`src/rtl/five_stage_adder_if.sv`:
```
// five_stage_adder_if: operand/result bundle for the pipelined adder.
// The producer (master) drives valid_i/data_1/data_2.
// The adder (slave) drives data_out/valid_o.
interface five_stage_adder_if #(
    parameter int DATA_W = 16
);
    logic              valid_i;
    logic [DATA_W-1:0] data_1;
    logic [DATA_W-1:0] data_2;
    logic [DATA_W:0]   data_out;
    logic              valid_o;

    modport master (
        output valid_i, data_1, data_2,
        input  data_out, valid_o
    );

    modport slave (
        input  valid_i, data_1, data_2,
        output data_out, valid_o
    );
endinterface

```
`src/rtl/five_stage_adder.sv`:
```
// five_stage_adder: 16-bit unsigned adder, 17-bit result, 5-cycle latency.
// The carry chain is cut into 4-bit slices, with one slice per pipeline stage.
// Data registers advance every cycle, and valid travels alongside as a tag.
// Optional build macro FIVE_STAGE_ADDER_HOLD_EN:
//   - defined: data_out holds the last valid sum during bubbles.
//   - undefined: data_out reads 0 whenever valid_o is low.
module five_stage_adder #(
    parameter int DATA_W = 16
) (
    input  logic               clk,
    input  logic               rst,
    five_stage_adder_if.slave  bus
);
    localparam int STAGES = 5;

    // Valid tags: bit 0 is S1, bit STAGES-1 is the output stage.
    logic [STAGES-1:0] vld_pipe;

    // S1 operands
    logic [DATA_W-1:0]  a1, b1;
    // S2: low slice done
    logic [3:0]         sum2;
    logic               c2;
    logic [DATA_W-1:4]  a2, b2;
    // S3: two slices done
    logic [7:0]         sum3;
    logic               c3;
    logic [DATA_W-1:8]  a3, b3;
    // S4: three slices done
    logic [11:0]        sum4;
    logic               c4;
    logic [DATA_W-1:12] a4, b4;
    // S5: registered output
    logic [DATA_W:0]    data_out_q;

    // One 4-bit slice add per stage; the carry-in comes from the previous stage's register.
    logic [4:0] slc2, slc3, slc4, slc5;
    assign slc2 = {1'b0, a1[3:0]}   + {1'b0, b1[3:0]};
    assign slc3 = {1'b0, a2[7:4]}   + {1'b0, b2[7:4]}   + {4'b0, c2};
    assign slc4 = {1'b0, a3[11:8]}  + {1'b0, b3[11:8]}  + {4'b0, c3};
    assign slc5 = {1'b0, a4[15:12]} + {1'b0, b4[15:12]} + {4'b0, c4};

    // Shift the valid tag along with the data; reset drops all in-flight pairs.
    always_ff @(posedge clk) begin
        if (rst) vld_pipe <= '0;
        else     vld_pipe <= {vld_pipe[STAGES-2:0], bus.valid_i};
    end

    // Operand and partial-sum pipeline, advancing unconditionally.
    always_ff @(posedge clk) begin
        if (rst) begin
            a1 <= '0; b1 <= '0;
            sum2 <= '0; c2 <= 1'b0; a2 <= '0; b2 <= '0;
            sum3 <= '0; c3 <= 1'b0; a3 <= '0; b3 <= '0;
            sum4 <= '0; c4 <= 1'b0; a4 <= '0; b4 <= '0;
        end else begin
            a1   <= bus.data_1;
            b1   <= bus.data_2;
            sum2 <= slc2[3:0];
            c2   <= slc2[4];
            a2   <= a1[DATA_W-1:4];
            b2   <= b1[DATA_W-1:4];
            sum3 <= {slc3[3:0], sum2};
            c3   <= slc3[4];
            a3   <= a2[DATA_W-1:8];
            b3   <= b2[DATA_W-1:8];
            sum4 <= {slc4[3:0], sum3};
            c4   <= slc4[4];
            a4   <= a3[DATA_W-1:12];
            b4   <= b3[DATA_W-1:12];
        end
    end

`ifdef FIVE_STAGE_ADDER_HOLD_EN
    // Output stage: capture only valid sums; bubbles keep the last result.
    always_ff @(posedge clk) begin
        if (rst)              data_out_q <= '0;
        else if (vld_pipe[3]) data_out_q <= {slc5, sum4};
    end
`else
    // Output stage: data_out is zero unless the result is valid.
    always_ff @(posedge clk) begin
        if (rst)              data_out_q <= '0;
        else if (vld_pipe[3]) data_out_q <= {slc5, sum4};
        else                  data_out_q <= '0;
    end
`endif

    assign bus.data_out = data_out_q;
    assign bus.valid_o  = vld_pipe[STAGES-1];
endmodule

```
`src/flat_wrapper.sv`:
```
// flat-port wrapper written by rule: the top's interface ports become plain ports
module five_stage_adder_flat 
#(
    parameter int DATA_W = 16
)
  (clk, rst, bus_valid_i, bus_data_1, bus_data_2, bus_data_out, bus_valid_o);
  five_stage_adder_if #(.DATA_W(DATA_W)) bus_i ();
  input  logic clk;
  input  logic rst;
  input wire logic [$bits(bus_i.valid_i)-1:0] bus_valid_i;
  input wire logic [$bits(bus_i.data_1)-1:0] bus_data_1;
  input wire logic [$bits(bus_i.data_2)-1:0] bus_data_2;
  output wire logic [$bits(bus_i.data_out)-1:0] bus_data_out;
  output wire logic [$bits(bus_i.valid_o)-1:0] bus_valid_o;
  assign bus_i.valid_i = bus_valid_i;
  assign bus_i.data_1 = bus_data_1;
  assign bus_i.data_2 = bus_data_2;
  assign bus_data_out = bus_i.data_out;
  assign bus_valid_o = bus_i.valid_o;
  five_stage_adder #(.DATA_W(DATA_W)) u_core (.clk(clk), .rst(rst), .bus(bus_i));
endmodule
```
`config.mk`:
```
export PLATFORM = asap7
export DESIGN_NAME = five_stage_adder_flat
export DESIGN_NICKNAME = d
export VERILOG_FILES = /design/src/rtl/five_stage_adder_if.sv /design/src/rtl/five_stage_adder.sv /design/src/flat_wrapper.sv
export SDC_FILE = /design/constraint.sdc
export NUM_CORES = 1
export LEC_CHECK = 0
export BUFFER_PORTS_ARGS = -buffer_cell BUFx2_ASAP7_75t_R
export CAP_MARGIN = 20
export CORE_MARGIN = 1.5
export CORE_UTILIZATION = 40
export CORNER = BC
export DETAILED_ROUTE_END_ITERATION = 12
export PLACE_DENSITY = 0.7
export SLEW_MARGIN = 20
export SYNTH_ARGS = -nofsm -noshare
export SYNTH_HDL_FRONTEND = slang
export SYNTH_SLANG_ARGS = --single-unit
```
`constraint.sdc`:
```
# times in ps, capacitances in fF
create_clock -name clk -period 502 [get_ports clk]
set_clock_uncertainty 20 [all_clocks]
set_input_delay 125.5 -clock clk [delete_from_list [all_inputs] [get_ports clk]]
set_output_delay 125.5 -clock clk [all_outputs]
set_load 0.5 [all_outputs]
```
After elaboration in Yosys (flattened, before gate mapping)
Cells that the tools add are included.

word-level totals
  register bits = 129
  input port bits = 35
  output and inout port bits = 18
  word-level logic and storage cells = 25

cells by class
  add/subtract/negate cells = 7
  bitwise gates (word level) = 1
  reductions and logical operators = 1

operator list
  operator                                number
  4-bit by 4-bit adder with 5-bit output  4
  5-bit by 1-bit adder with 5-bit output  3
  2-bit OR reduction                      1
  1-bit inverter                          1

Longest topological paths before layout
Gate-level depths: netlist of the first run.

  depth in word-level cells = 2
  depth in mapped cells = 7

Worst setup path before layout of the first run
No wires, ideal clock.

  path type = input port to flip-flop
  from = input port rst
  to = register u_core.data_out_q[12] (netlist: u_core.bus.data_out[12])
  setup time = 15.4 ps
  arrival time = 183.0 ps
  data required time = 466.6 ps
  setup slack = 283.6 ps
  stages = 4
  buffers on the path = 2
  path through = OR2x2 -> BUFx4f -> BUFx6f -> NOR2x1

on the way
  word-level cells in the longest chain between the ends = 1

RTL lines
  what                                 RTL line                text
  start, declared                      flat_wrapper.sv:9       input logic rst;
  2-bit OR reduction (no source line)  --
  end signal, assigned                 five_stage_adder.sv:84  else if (vld_pipe[3]) data_out_q <= {slc5, sum4};
  end, declared                        five_stage_adder.sv:34  logic [DATA_W:0] data_out_q;

No other way between the ends.
A chain may end at the register's enable or synchronous reset.

Final worst setup path of the first run
  from = input port rst
  to = register u_core.b1[3]

RTL lines
  what                  RTL line                text
  end signal, assigned  five_stage_adder.sv:58  b1 <= bus.data_2;
  end, declared         five_stage_adder.sv:20  logic [DATA_W-1:0] a1, b1;

No word-level cell between the ends.

==> impl_metrics.toml, run 1 <==
[setup_path]
crit_slowest_cell = "INVx1"
worst-path-stages = 3
critPathMaxStageDelay_ps = 91
r2r_setup_slack_ps = 295
critPathBufInv = 2
cp-startpoint = "rst"
required_ps = 535
cp_max_fo = 38
path_delay_family = "buffers and inverters"
ff2ff_path_depth = 7
endpoint = "u_core.b1[3]"
crit_type = "in -> reg"
arrival_ps = 310
crit_path_end_kind = "flip-flop"
rr_endpoint = "u_core.sum4[10]"
timing.rr.start = "u_core.a3[8]"
cp_cell_sequence = "BUFx2, INVx1, AND2x2"
startpoint_type = "input pin"

[outcome]
status = "finished clean"

[logic_synthesis]
synthTopCellsByArea = "DFFHQNx1 (65%), NOR2x1 (13%), AND2x2 (5.6%)"
yosysTopAreaCell = "DFFHQNx1"
synth_top_cell_area_share_pct = 64.82
ys_warn_count = 1
syn-num-nets = 397
synth_cell_types = 16
syn-cell-area_sq_um = 58.03
synth_fa_ha_area_share_pct = 5.879
synth-simple-area-share_pct = 19.90
synth_comb_area_leader = "simple AND/OR/NAND/NOR gates"
synth_compound_area_share_pct = 0
ys_seq_area_share_pct = 64.82
ys_ff_latch = 129
syn_inst = 353
synth-xor-area-share_pct = 3.668
synth_area_per_cell_sq_um = 0.1644

[route]
ant_nets = 0
dr.pass1.iters = 4
vias = 2312
totalWireLength_microns = 582
detail_route.wl_per_cell_microns = 1.137
drc_errors = 0
via_per_inst = 4.516
drtIter0Drc = 70

[final_layout]
final_area_sq_um = 69.44
fin_nets = 455
drive_above_1_share_pct = 35.14
antennaDiodeCount = 0
area_growth_pct = 19.67

[hold_path]
hold_path.startpoint = "u_core.a3[12]"
hold_class = "reg -> reg"

[grt]
gr-total-overflow = 0
grt_max_degree = 52
grt_pass1_vias = 2365
grt_usage_pct = 3.484
grt_pass1_wl_microns = 996

[timing]
relSlewSlack_pct = 45.67
setup_tns_ps = 0
final-max-slew-violation-count = 0
rsz0062_at_grt = "false"
min_period_over_period_pct = 55.12
setup_viol = 0
hold_viol = 0
clock.fmax_ghz = 3.614
setup_ws_ps = 225.3
fin_crit_ps = 276.7
worst_pin_slew_ps = 173.8

[pwr]
p_per_area_nw_per_um2 = 13470
p_sw_share_pct = 19.97
p_sw_uw = 186.7
p_leak_uw = 0.04208
ir_worst_vdd_uv = 4284
clkPwrFrac_pct = 52.5
p_int_uw = 748.3
seqPwrFrac_pct = 43.7
comb_power_share_pct = 3.8

[clocking]
cts_buffer_depth = 2
insertion_delay_ps = 61
cts_buffers = 17
cts_resized = 0
cts_root_buf = "BUFx4"
tritoncts = "done"
cts_setup_buffers = 0
clock_sinks = 129
clk_pin_slew_ps = 11
htree_levels = 4
hold_buffers = 0

[die]
coreArea_sq_um = 142.4
die_h_microns = 15.04
die_w_microns = 15.04
start_util_pct = 40.75
core.rowCount = 44
die_area_sq_um = 226.3
num_io_pins = 53

[placement]
port_buffers = 52
placed_area_sq_um = 63.18
place_congestion = 0.5048
dpl.hpwl_microns = 431.2
pre_cts_slack_ps = 157.8

[run]
drv_cap = 0
-- metrics by stage --
step / hold slack (ps) / utilization [%] / cells / total power, uW
2_1_floorplan: 12.60 / - / 353 / 449.3
3_3_place_gp: 12.94 / 44.36 / 480 / 455.2
3_5_place_dp: 13.07 / 44.36 / 480 / 455.7
4_1_cts: 9.818 / 48.76 / 512 / 940.9
5_1_grt: 11.08 / 48.76 / 512 / 955.0
6_report: 10.13 / 48.76 / 512 / 935.1
-- per-layer routing --
metal | up-vias | GRT usage (%) | wire (microns)
M7 | - | 0 | 0
M6 | 0 | 0 | 0
M5 | 0 | 2.083 | 37
M4 | 37 | 2.512 | 49
M3 | 84 | 6.437 | 265
M2 | 1076 | 6.256 | 229
M1 | 1115 | - | -
-- how the worst min path moves through the flow --
stage	depth (start not counted)	end	slack, ps
floorplan	1	u_core.bus.data_out[10]	13
global placement	1	u_core.vld_pipe[2]	13
detailed placement	1	u_core.vld_pipe[2]	13
CTS	1	u_core.a4[12]	10
global route	1	u_core.a4[12]	11
finish	1	u_core.a4[12]	10
-- synthesized netlist by cell type --
master,number
XNOR2x2,3
FAx1,9
DFFHQNx1,129
INVx1,45
NOR2x1,89
OR2x2,1
XOR2x2,7
AND2x4,3
BUFx3,11
MAJx2,12
XNOR2x1,3
INVx2,1
AND2x2,37
BUFx6f,1
BUFx2,1
BUFx4f,1
-- power by group through the flow --
stage               sequential, uW  combinational, uW  clock, uW
finish                         409               35.5        491
global route                   409               37.6        509
CTS                            409               36.1        496
detailed placement             420               36.0          0
global placement               420               35.6          0
floorplan                      419               29.9          0
-- logic make-up after synthesis --
| family | Yosys count |
|---|---|
| adder cells (fa/ha/maj) | 21 |
| AND/OR/NAND/NOR | 130 |
| buffers and inverters | 60 |
| XOR/XNOR | 13 |
| flip-flops | 129 |
-- layout make-up --
| type | instances | area (sq um) |
|---|---|---|
| Fill cell | 641 | 72.97 |
| Tap cell | 88 | 2.566 |
| Sequential cell | 129 | 37.62 |
| Multi-Input combinational cell | 164 | 17.09 |
| Inverter | 46 | 2.027 |
| Clock buffer | 25 | 5.657 |
| Timing Repair Buffer | 53 | 3.878 |
| Clock inverter | 7 | 0.6124 |
-- registers in the layout, summed over array words and instances (netlist names), 12 cells and up --
signal / cells
u_core.sum4: 12
u_core.bus.data_out: 17
u_core.a1: 16
u_core.b2: 12
u_core.a2: 12
u_core.b1: 16
-- placed cells by master, fill, tap and decap left out, types with 2 or more instances in the layout --
cell type / count
FAx1: 9
XNOR2x1: 3
XNOR2x2: 3
BUFx4f: 2
INVx3: 4
NOR2x1: 89
AND2x4: 3
XOR2x2: 7
BUFx24: 4
BUFx2: 53
MAJx2: 12
INVx1: 45
DFFHQNx1: 129
BUFx10: 16
AND2x2: 37
INVx5: 2
(Power assumes the default switching activity.)
==> run 2: changes to the inputs <==
- clock period: 502 -> 260 ps (I/O delays scaled with it)
==> impl_metrics.toml, run 2 (same netlist as run 1, synthesis figures left out) <==
[hold_path]
hold_depth = 3
hold_class = "in -> reg"

[final_layout]
antennaDiodeCount = 0
layout_commonest_cell = "DFFHQNx1"
drive_above_1_share_pct = 40.09
area_growth_pct = 26.73
layout_common_cells = "DFFHQNx1 (129), NOR2x1 (89), BUFx2 (85)"
fin_nets = 490
largest_reg_flops = 17

[timing]
fin_crit_ps = 208.1
relSlewSlack_pct = 61.86
worst_pin_slew_ps = 122.0
setup_tns_ps = 0
clock.fmax_ghz = 4.806
min_period_over_period_pct = 80.04
hold_viol = 0
holdWs_ps = 6.063
rsz0062_at_grt = "false"
final-max-slew-violation-count = 0
setup_viol = 0
setup_ws_ps = 51.91

[route]
totalWireLength_microns = 592
vias = 2465
top_layer = "M5"
detail_route.wl_per_cell_microns = 1.082
route.m4.wl_microns = 59
wl_m2_microns = 224
drc_errors = 0
drtIter0Drc = 70
via_per_inst = 4.506
ant_nets = 0
wl_m3_microns = 283
dr.pass1.iters = 3

[die]
num_io_pins = 53
die_h_microns = 15.04
die_w_microns = 15.04
die_area_sq_um = 226.3
core.rowCount = 44
coreArea_sq_um = 142.4
start_util_pct = 40.75

[pwr]
p_int_uw = 1660
ir_worst_vdd_uv = 5839
finalPower_uw = 2020
p_per_area_nw_per_um2 = 27470
p_sw_uw = 359.8
clkPwrFrac_pct = 57.0
p_sw_share_pct = 17.81
seqPwrFrac_pct = 39.1
comb_power_share_pct = 3.9
p_leak_uw = 0.04536

[setup_path]
critPathMaxStageDelay_ps = 35
crit_path_end_kind = "flip-flop"
required_ps = 291
arrival_ps = 239
cp_max_fo = 2
crit_type = "reg -> reg"
cp_cell_sequence = "INVx1, FAx1, INVx1, FAx1, XOR2x2, XNOR2x2, AND2x2"
crit_slowest_cell = "DFFHQNx1"
startpoint_type = "flip-flop"
ff2ff_path_depth = 7

[grt]
grt_max_degree = 42
grt_pass1_wl_microns = 1060
grt_usage_pct = 3.685
grt_pass1_vias = 2600
gr-total-overflow = 0

[placement]
port_buffers = 52
dpl.hpwl_microns = 431.2
place_congestion = 0.5128
pre_cts_slack_ps = 50.43

[run]
drv_cap = 0

[clocking]
tritoncts = "done"
cts_setup_buffers = 0
htree_levels = 4
cts_buffers = 17
cts_root_buf = "BUFx4"
clk_pin_slew_ps = 11
clock_sinks = 129
hold_buffers = 33
insertion_delay_ps = 63
cts_buffer_depth = 2
cts_resized = 0

[outcome]
status = "finished clean"
==> run 2: area by class of cell <==
class,instances,area (sq um)
inverters,46,2.027
clock inverters,2,0.2187
well taps,88,2.566
fillers,596,68.88
repair buffers,88,6.517
clock buffers,30,7.509
multi-input cells,164,17.09
flip-flops and latches,129,37.62
==> run 2: per-stage QoR <==
stage | cell area [sq um] | util [%] | cells
4_1_cts | 73.54 | 51.64 | 547
2_1_floorplan | 58.03 | - | 353
3_3_place_gp | 63.41 | 44.52 | 482
5_1_grt | 73.54 | 51.64 | 547
3_5_place_dp | 63.41 | 44.52 | 482
6_report | 73.54 | 51.64 | 547
==> run 2: final timing paths <==
path	startpoint	end	slack [ps]
worst max register to register	u_core.a3[8]	u_core.sum4[10]	52
worst min-delay path	bus_data_2[5]	u_core.b1[5]	6
worst max-delay path	u_core.a3[8]	u_core.sum4[10]	52
worst min register to register	u_core.sum3[3]	u_core.sum4[3]	9
==> run 2: worst max-delay path: cells and delay by family, from the launching register on <==
kind	cells	cell delay (ps)
XOR/XNOR	2	53
adder cells (fa/ha/maj)	2	51
buffers and inverters	2	24
flip-flops	1	35
AND/OR/NAND/NOR	1	14
==> run 2: power groups by stage <==
stage	Clock, uW	Combinational, uW	Sequential (uW)
detailed placement	0	69.5	811
global placement	0	68.8	810
CTS	1160	80.4	789
floorplan	0	57.8	810
global route	1190	84.1	790
finish	1150	79.5	789
==> run 2: routing by layer <==
layer | vias to the layer above | track usage, %
M7 | - | 0
M6 | 0 | 0
M3 | 81 | 6.982
M4 | 32 | 3.032
M5 | 0 | 1.796
M1 | 1187 | -
M2 | 1165 | 6.433
==> run 3: changes to the inputs <==
- ABC_AREA: unset -> 1
- clock period: 260 -> 220 ps (I/O delays scaled with it)
==> impl_metrics.toml, run 3 <==
[outcome]
status = "finished clean"

[pwr]
p_int_uw = 1769
p_sw_uw = 434.0
p_per_area_nw_per_um2 = 28360
comb_power_share_pct = 5.0
clkPwrFrac_pct = 52.6
p_leak_uw = 0.04727
seqPwrFrac_pct = 42.3
finalPower_uw = 2203
ir_worst_vdd_uv = 9010
p_sw_share_pct = 19.70

[clocking]
cts_root_buf = "BUFx4"
insertion_delay_ps = 61
clk_pin_slew_ps = 12
htree_levels = 4
tritoncts = "done"
cts_resized = 0
cts_setup_buffers = 0
cts_buffers = 17
clock_sinks = 129
cts_buffer_depth = 2
hold_buffers = 66

[setup_path]
arrival_ps = 223
path_common_cell = "FAx1"
critPathMaxStageDelay_ps = 42
crit_path_end_kind = "flip-flop"
crit_type = "reg -> reg"
path_delay_family = "adder cells"
cp_max_fo = 2
r2r_setup_slack_ps = 28
required_ps = 251
timing.rr.start = "u_core.a1[0]"
ff2ff_path_depth = 7
critPathBufInv = 2
startpoint_type = "flip-flop"
rr_endpoint = "u_core.sum2[3]"
crit_slowest_cell = "DFFHQNx1"
cp_cell_sequence = "NOR2x1, FAx1, INVx1, FAx1, INVx1, FAx1, NOR2x1"

[die]
num_io_pins = 53
die_w_microns = 15.22
die_h_microns = 15.22
core.rowCount = 44
die_area_sq_um = 231.8
coreArea_sq_um = 145.0
start_util_pct = 41.23

[logic_synthesis]
synth_most_common_cell = "DFFHQNx1"
yosysTopAreaCell = "DFFHQNx1"
synthTopCellsByArea = "DFFHQNx1 (63%), NOR2x1 (12%), AND2x2 (5.7%)"
synth_top_cell_area_share_pct = 62.93
synth_common_cells = "DFFHQNx1 (129), NOR2x1 (85), INVx1 (54)"
synth_area_per_cell_sq_um = 0.1586
ys_warn_count = 1
ys_seq_area_share_pct = 62.93
synth_cell_types = 22
async_reset_ff_share_pct = 0
synth_ff_type = "DFFHQNx1"
syn-cell-area_sq_um = 59.78
syn-num-nets = 421
syn_inst = 377
ys_ff_latch = 129

[grt]
grt_pass1_wl_microns = 1148
grt_usage_pct = 3.892
grt_max_degree = 46
grt_pass1_vias = 2870
gr-total-overflow = 0

[timing]
fin_crit_ps = 192.2
relSlewSlack_pct = 71.32
min_period_over_period_pct = 87.38
clock.fmax_ghz = 5.202
final-max-slew-violation-count = 0
holdWs_ps = 8.360
setup_viol = 0
hold_viol = 0
setup_tns_ps = 0
rsz0062_at_grt = "false"
worst_pin_slew_ps = 91.77

[hold_path]
hold_class = "in -> reg"
hold_depth = 4
hold_path.startpoint = "bus_data_2[5]"
min_to = "u_core.b1[5]"

[route]
vias = 2741
dr.pass1.iters = 4
drtIter0Drc = 56
via_per_inst = 4.457
totalWireLength_microns = 640
drc_errors = 0
ant_nets = 0
detail_route.wl_per_cell_microns = 1.041

[final_layout]
fin_nets = 558
largest_reg_flops = 17
finalNonFillerCells = 615
antennaDiodeCount = 0
drive_above_1_share_pct = 42.69
area_growth_pct = 29.95
layout_common_cells = "DFFHQNx1 (129), BUFx2 (119), NOR2x1 (85)"
layout_commonest_cell = "DFFHQNx1"

[placement]
dp.cells = 516
dpl.hpwl_microns = 460
port_buffers = 52
place_congestion = 0.5061

[run]
drv_cap = 0
[run 3: cell types whose count changed in the layout (fill, tap and decap cells not counted), moves of 4 or more]
cell and change:
NOR2x1 -4, XOR2x2 -4, BUFx2 +34, OAI21x1 +6, AOI21x1 +11, MAJx2 -12
INVx1 +9, BUFx6f +7, NOR2x2 +13
[run 3: power by group through the flow]
stage	Clock, uW	Sequential (uW)	Combinational (uW)
finish	1160	933	110
global route	1200	934	116
CTS	1170	933	110
detailed placement	0	958	85.1
global placement	0	958	84.1
floorplan	0	957	67.9
[run 3: through the flow]
| stage | cell area [sq um] | util (%) | setup slack [ps] |
|---|---|---|---|
| 5_1_grt | 77.68 | 53.58 | 18.44 |
| 6_report | 77.68 | 53.58 | 27.76 |
| 4_1_cts | 77.61 | 53.53 | 27.10 |
| 3_3_place_gp | 66.30 | 45.73 | 20.03 |
| 3_5_place_dp | 66.30 | 45.73 | 18.65 |
| 2_1_floorplan | 59.78 | - | 30.82 |
[run 3: cell type report]
type	count	area [sq um]
sequential	129	37.62
timing repair buffer	131	10.19
fill	625	67.30
tap	88	2.566
clock inverter	6	0.5395
multi-input combinational	179	18.30
inverter	56	2.508
clock buffer	26	5.963
[run 3: per-layer routing]
metal  up-vias  global-route usage (%)  wire [microns]
M1        1357                       -               -
M3          87                   6.930             281
M2        1272                   7.724             270
M5           0                   2.286              30
M6           0                       0               0
M4          25                   2.377              57
M7           -                       0               0
[run 3: how the worst max path moves through the flow]
stage | from | to | slack (ps) | cells past startpoint
finish | u_core.a1[0] | u_core.sum2[3] | 28 | 7
detailed placement | rst | u_core.c3 | 19 | 6
CTS | u_core.a1[0] | u_core.sum2[3] | 27 | 7
global route | u_core.a1[0] | u_core.sum2[3] | 18 | 7
floorplan | u_core.a1[0] | u_core.sum2[3] | 31 | 7
global placement | rst | u_core.c3 | 20 | 6
[run 3: logic make-up after synthesis]
group	after synthesis	share of synthesized area (%)
simple gates	146	22.76
flops	129	62.93
fa+ha+maj	9	3.073
compound gates	21	3.976
xor+xnor	3	0.8049
buf+inv	69	6.463
[run 3: tightest hold or removal path, cell delays in order]
cell and delay (ps):
BUFx2 10, BUFx2 12, BUFx2 12, AND2x2 13
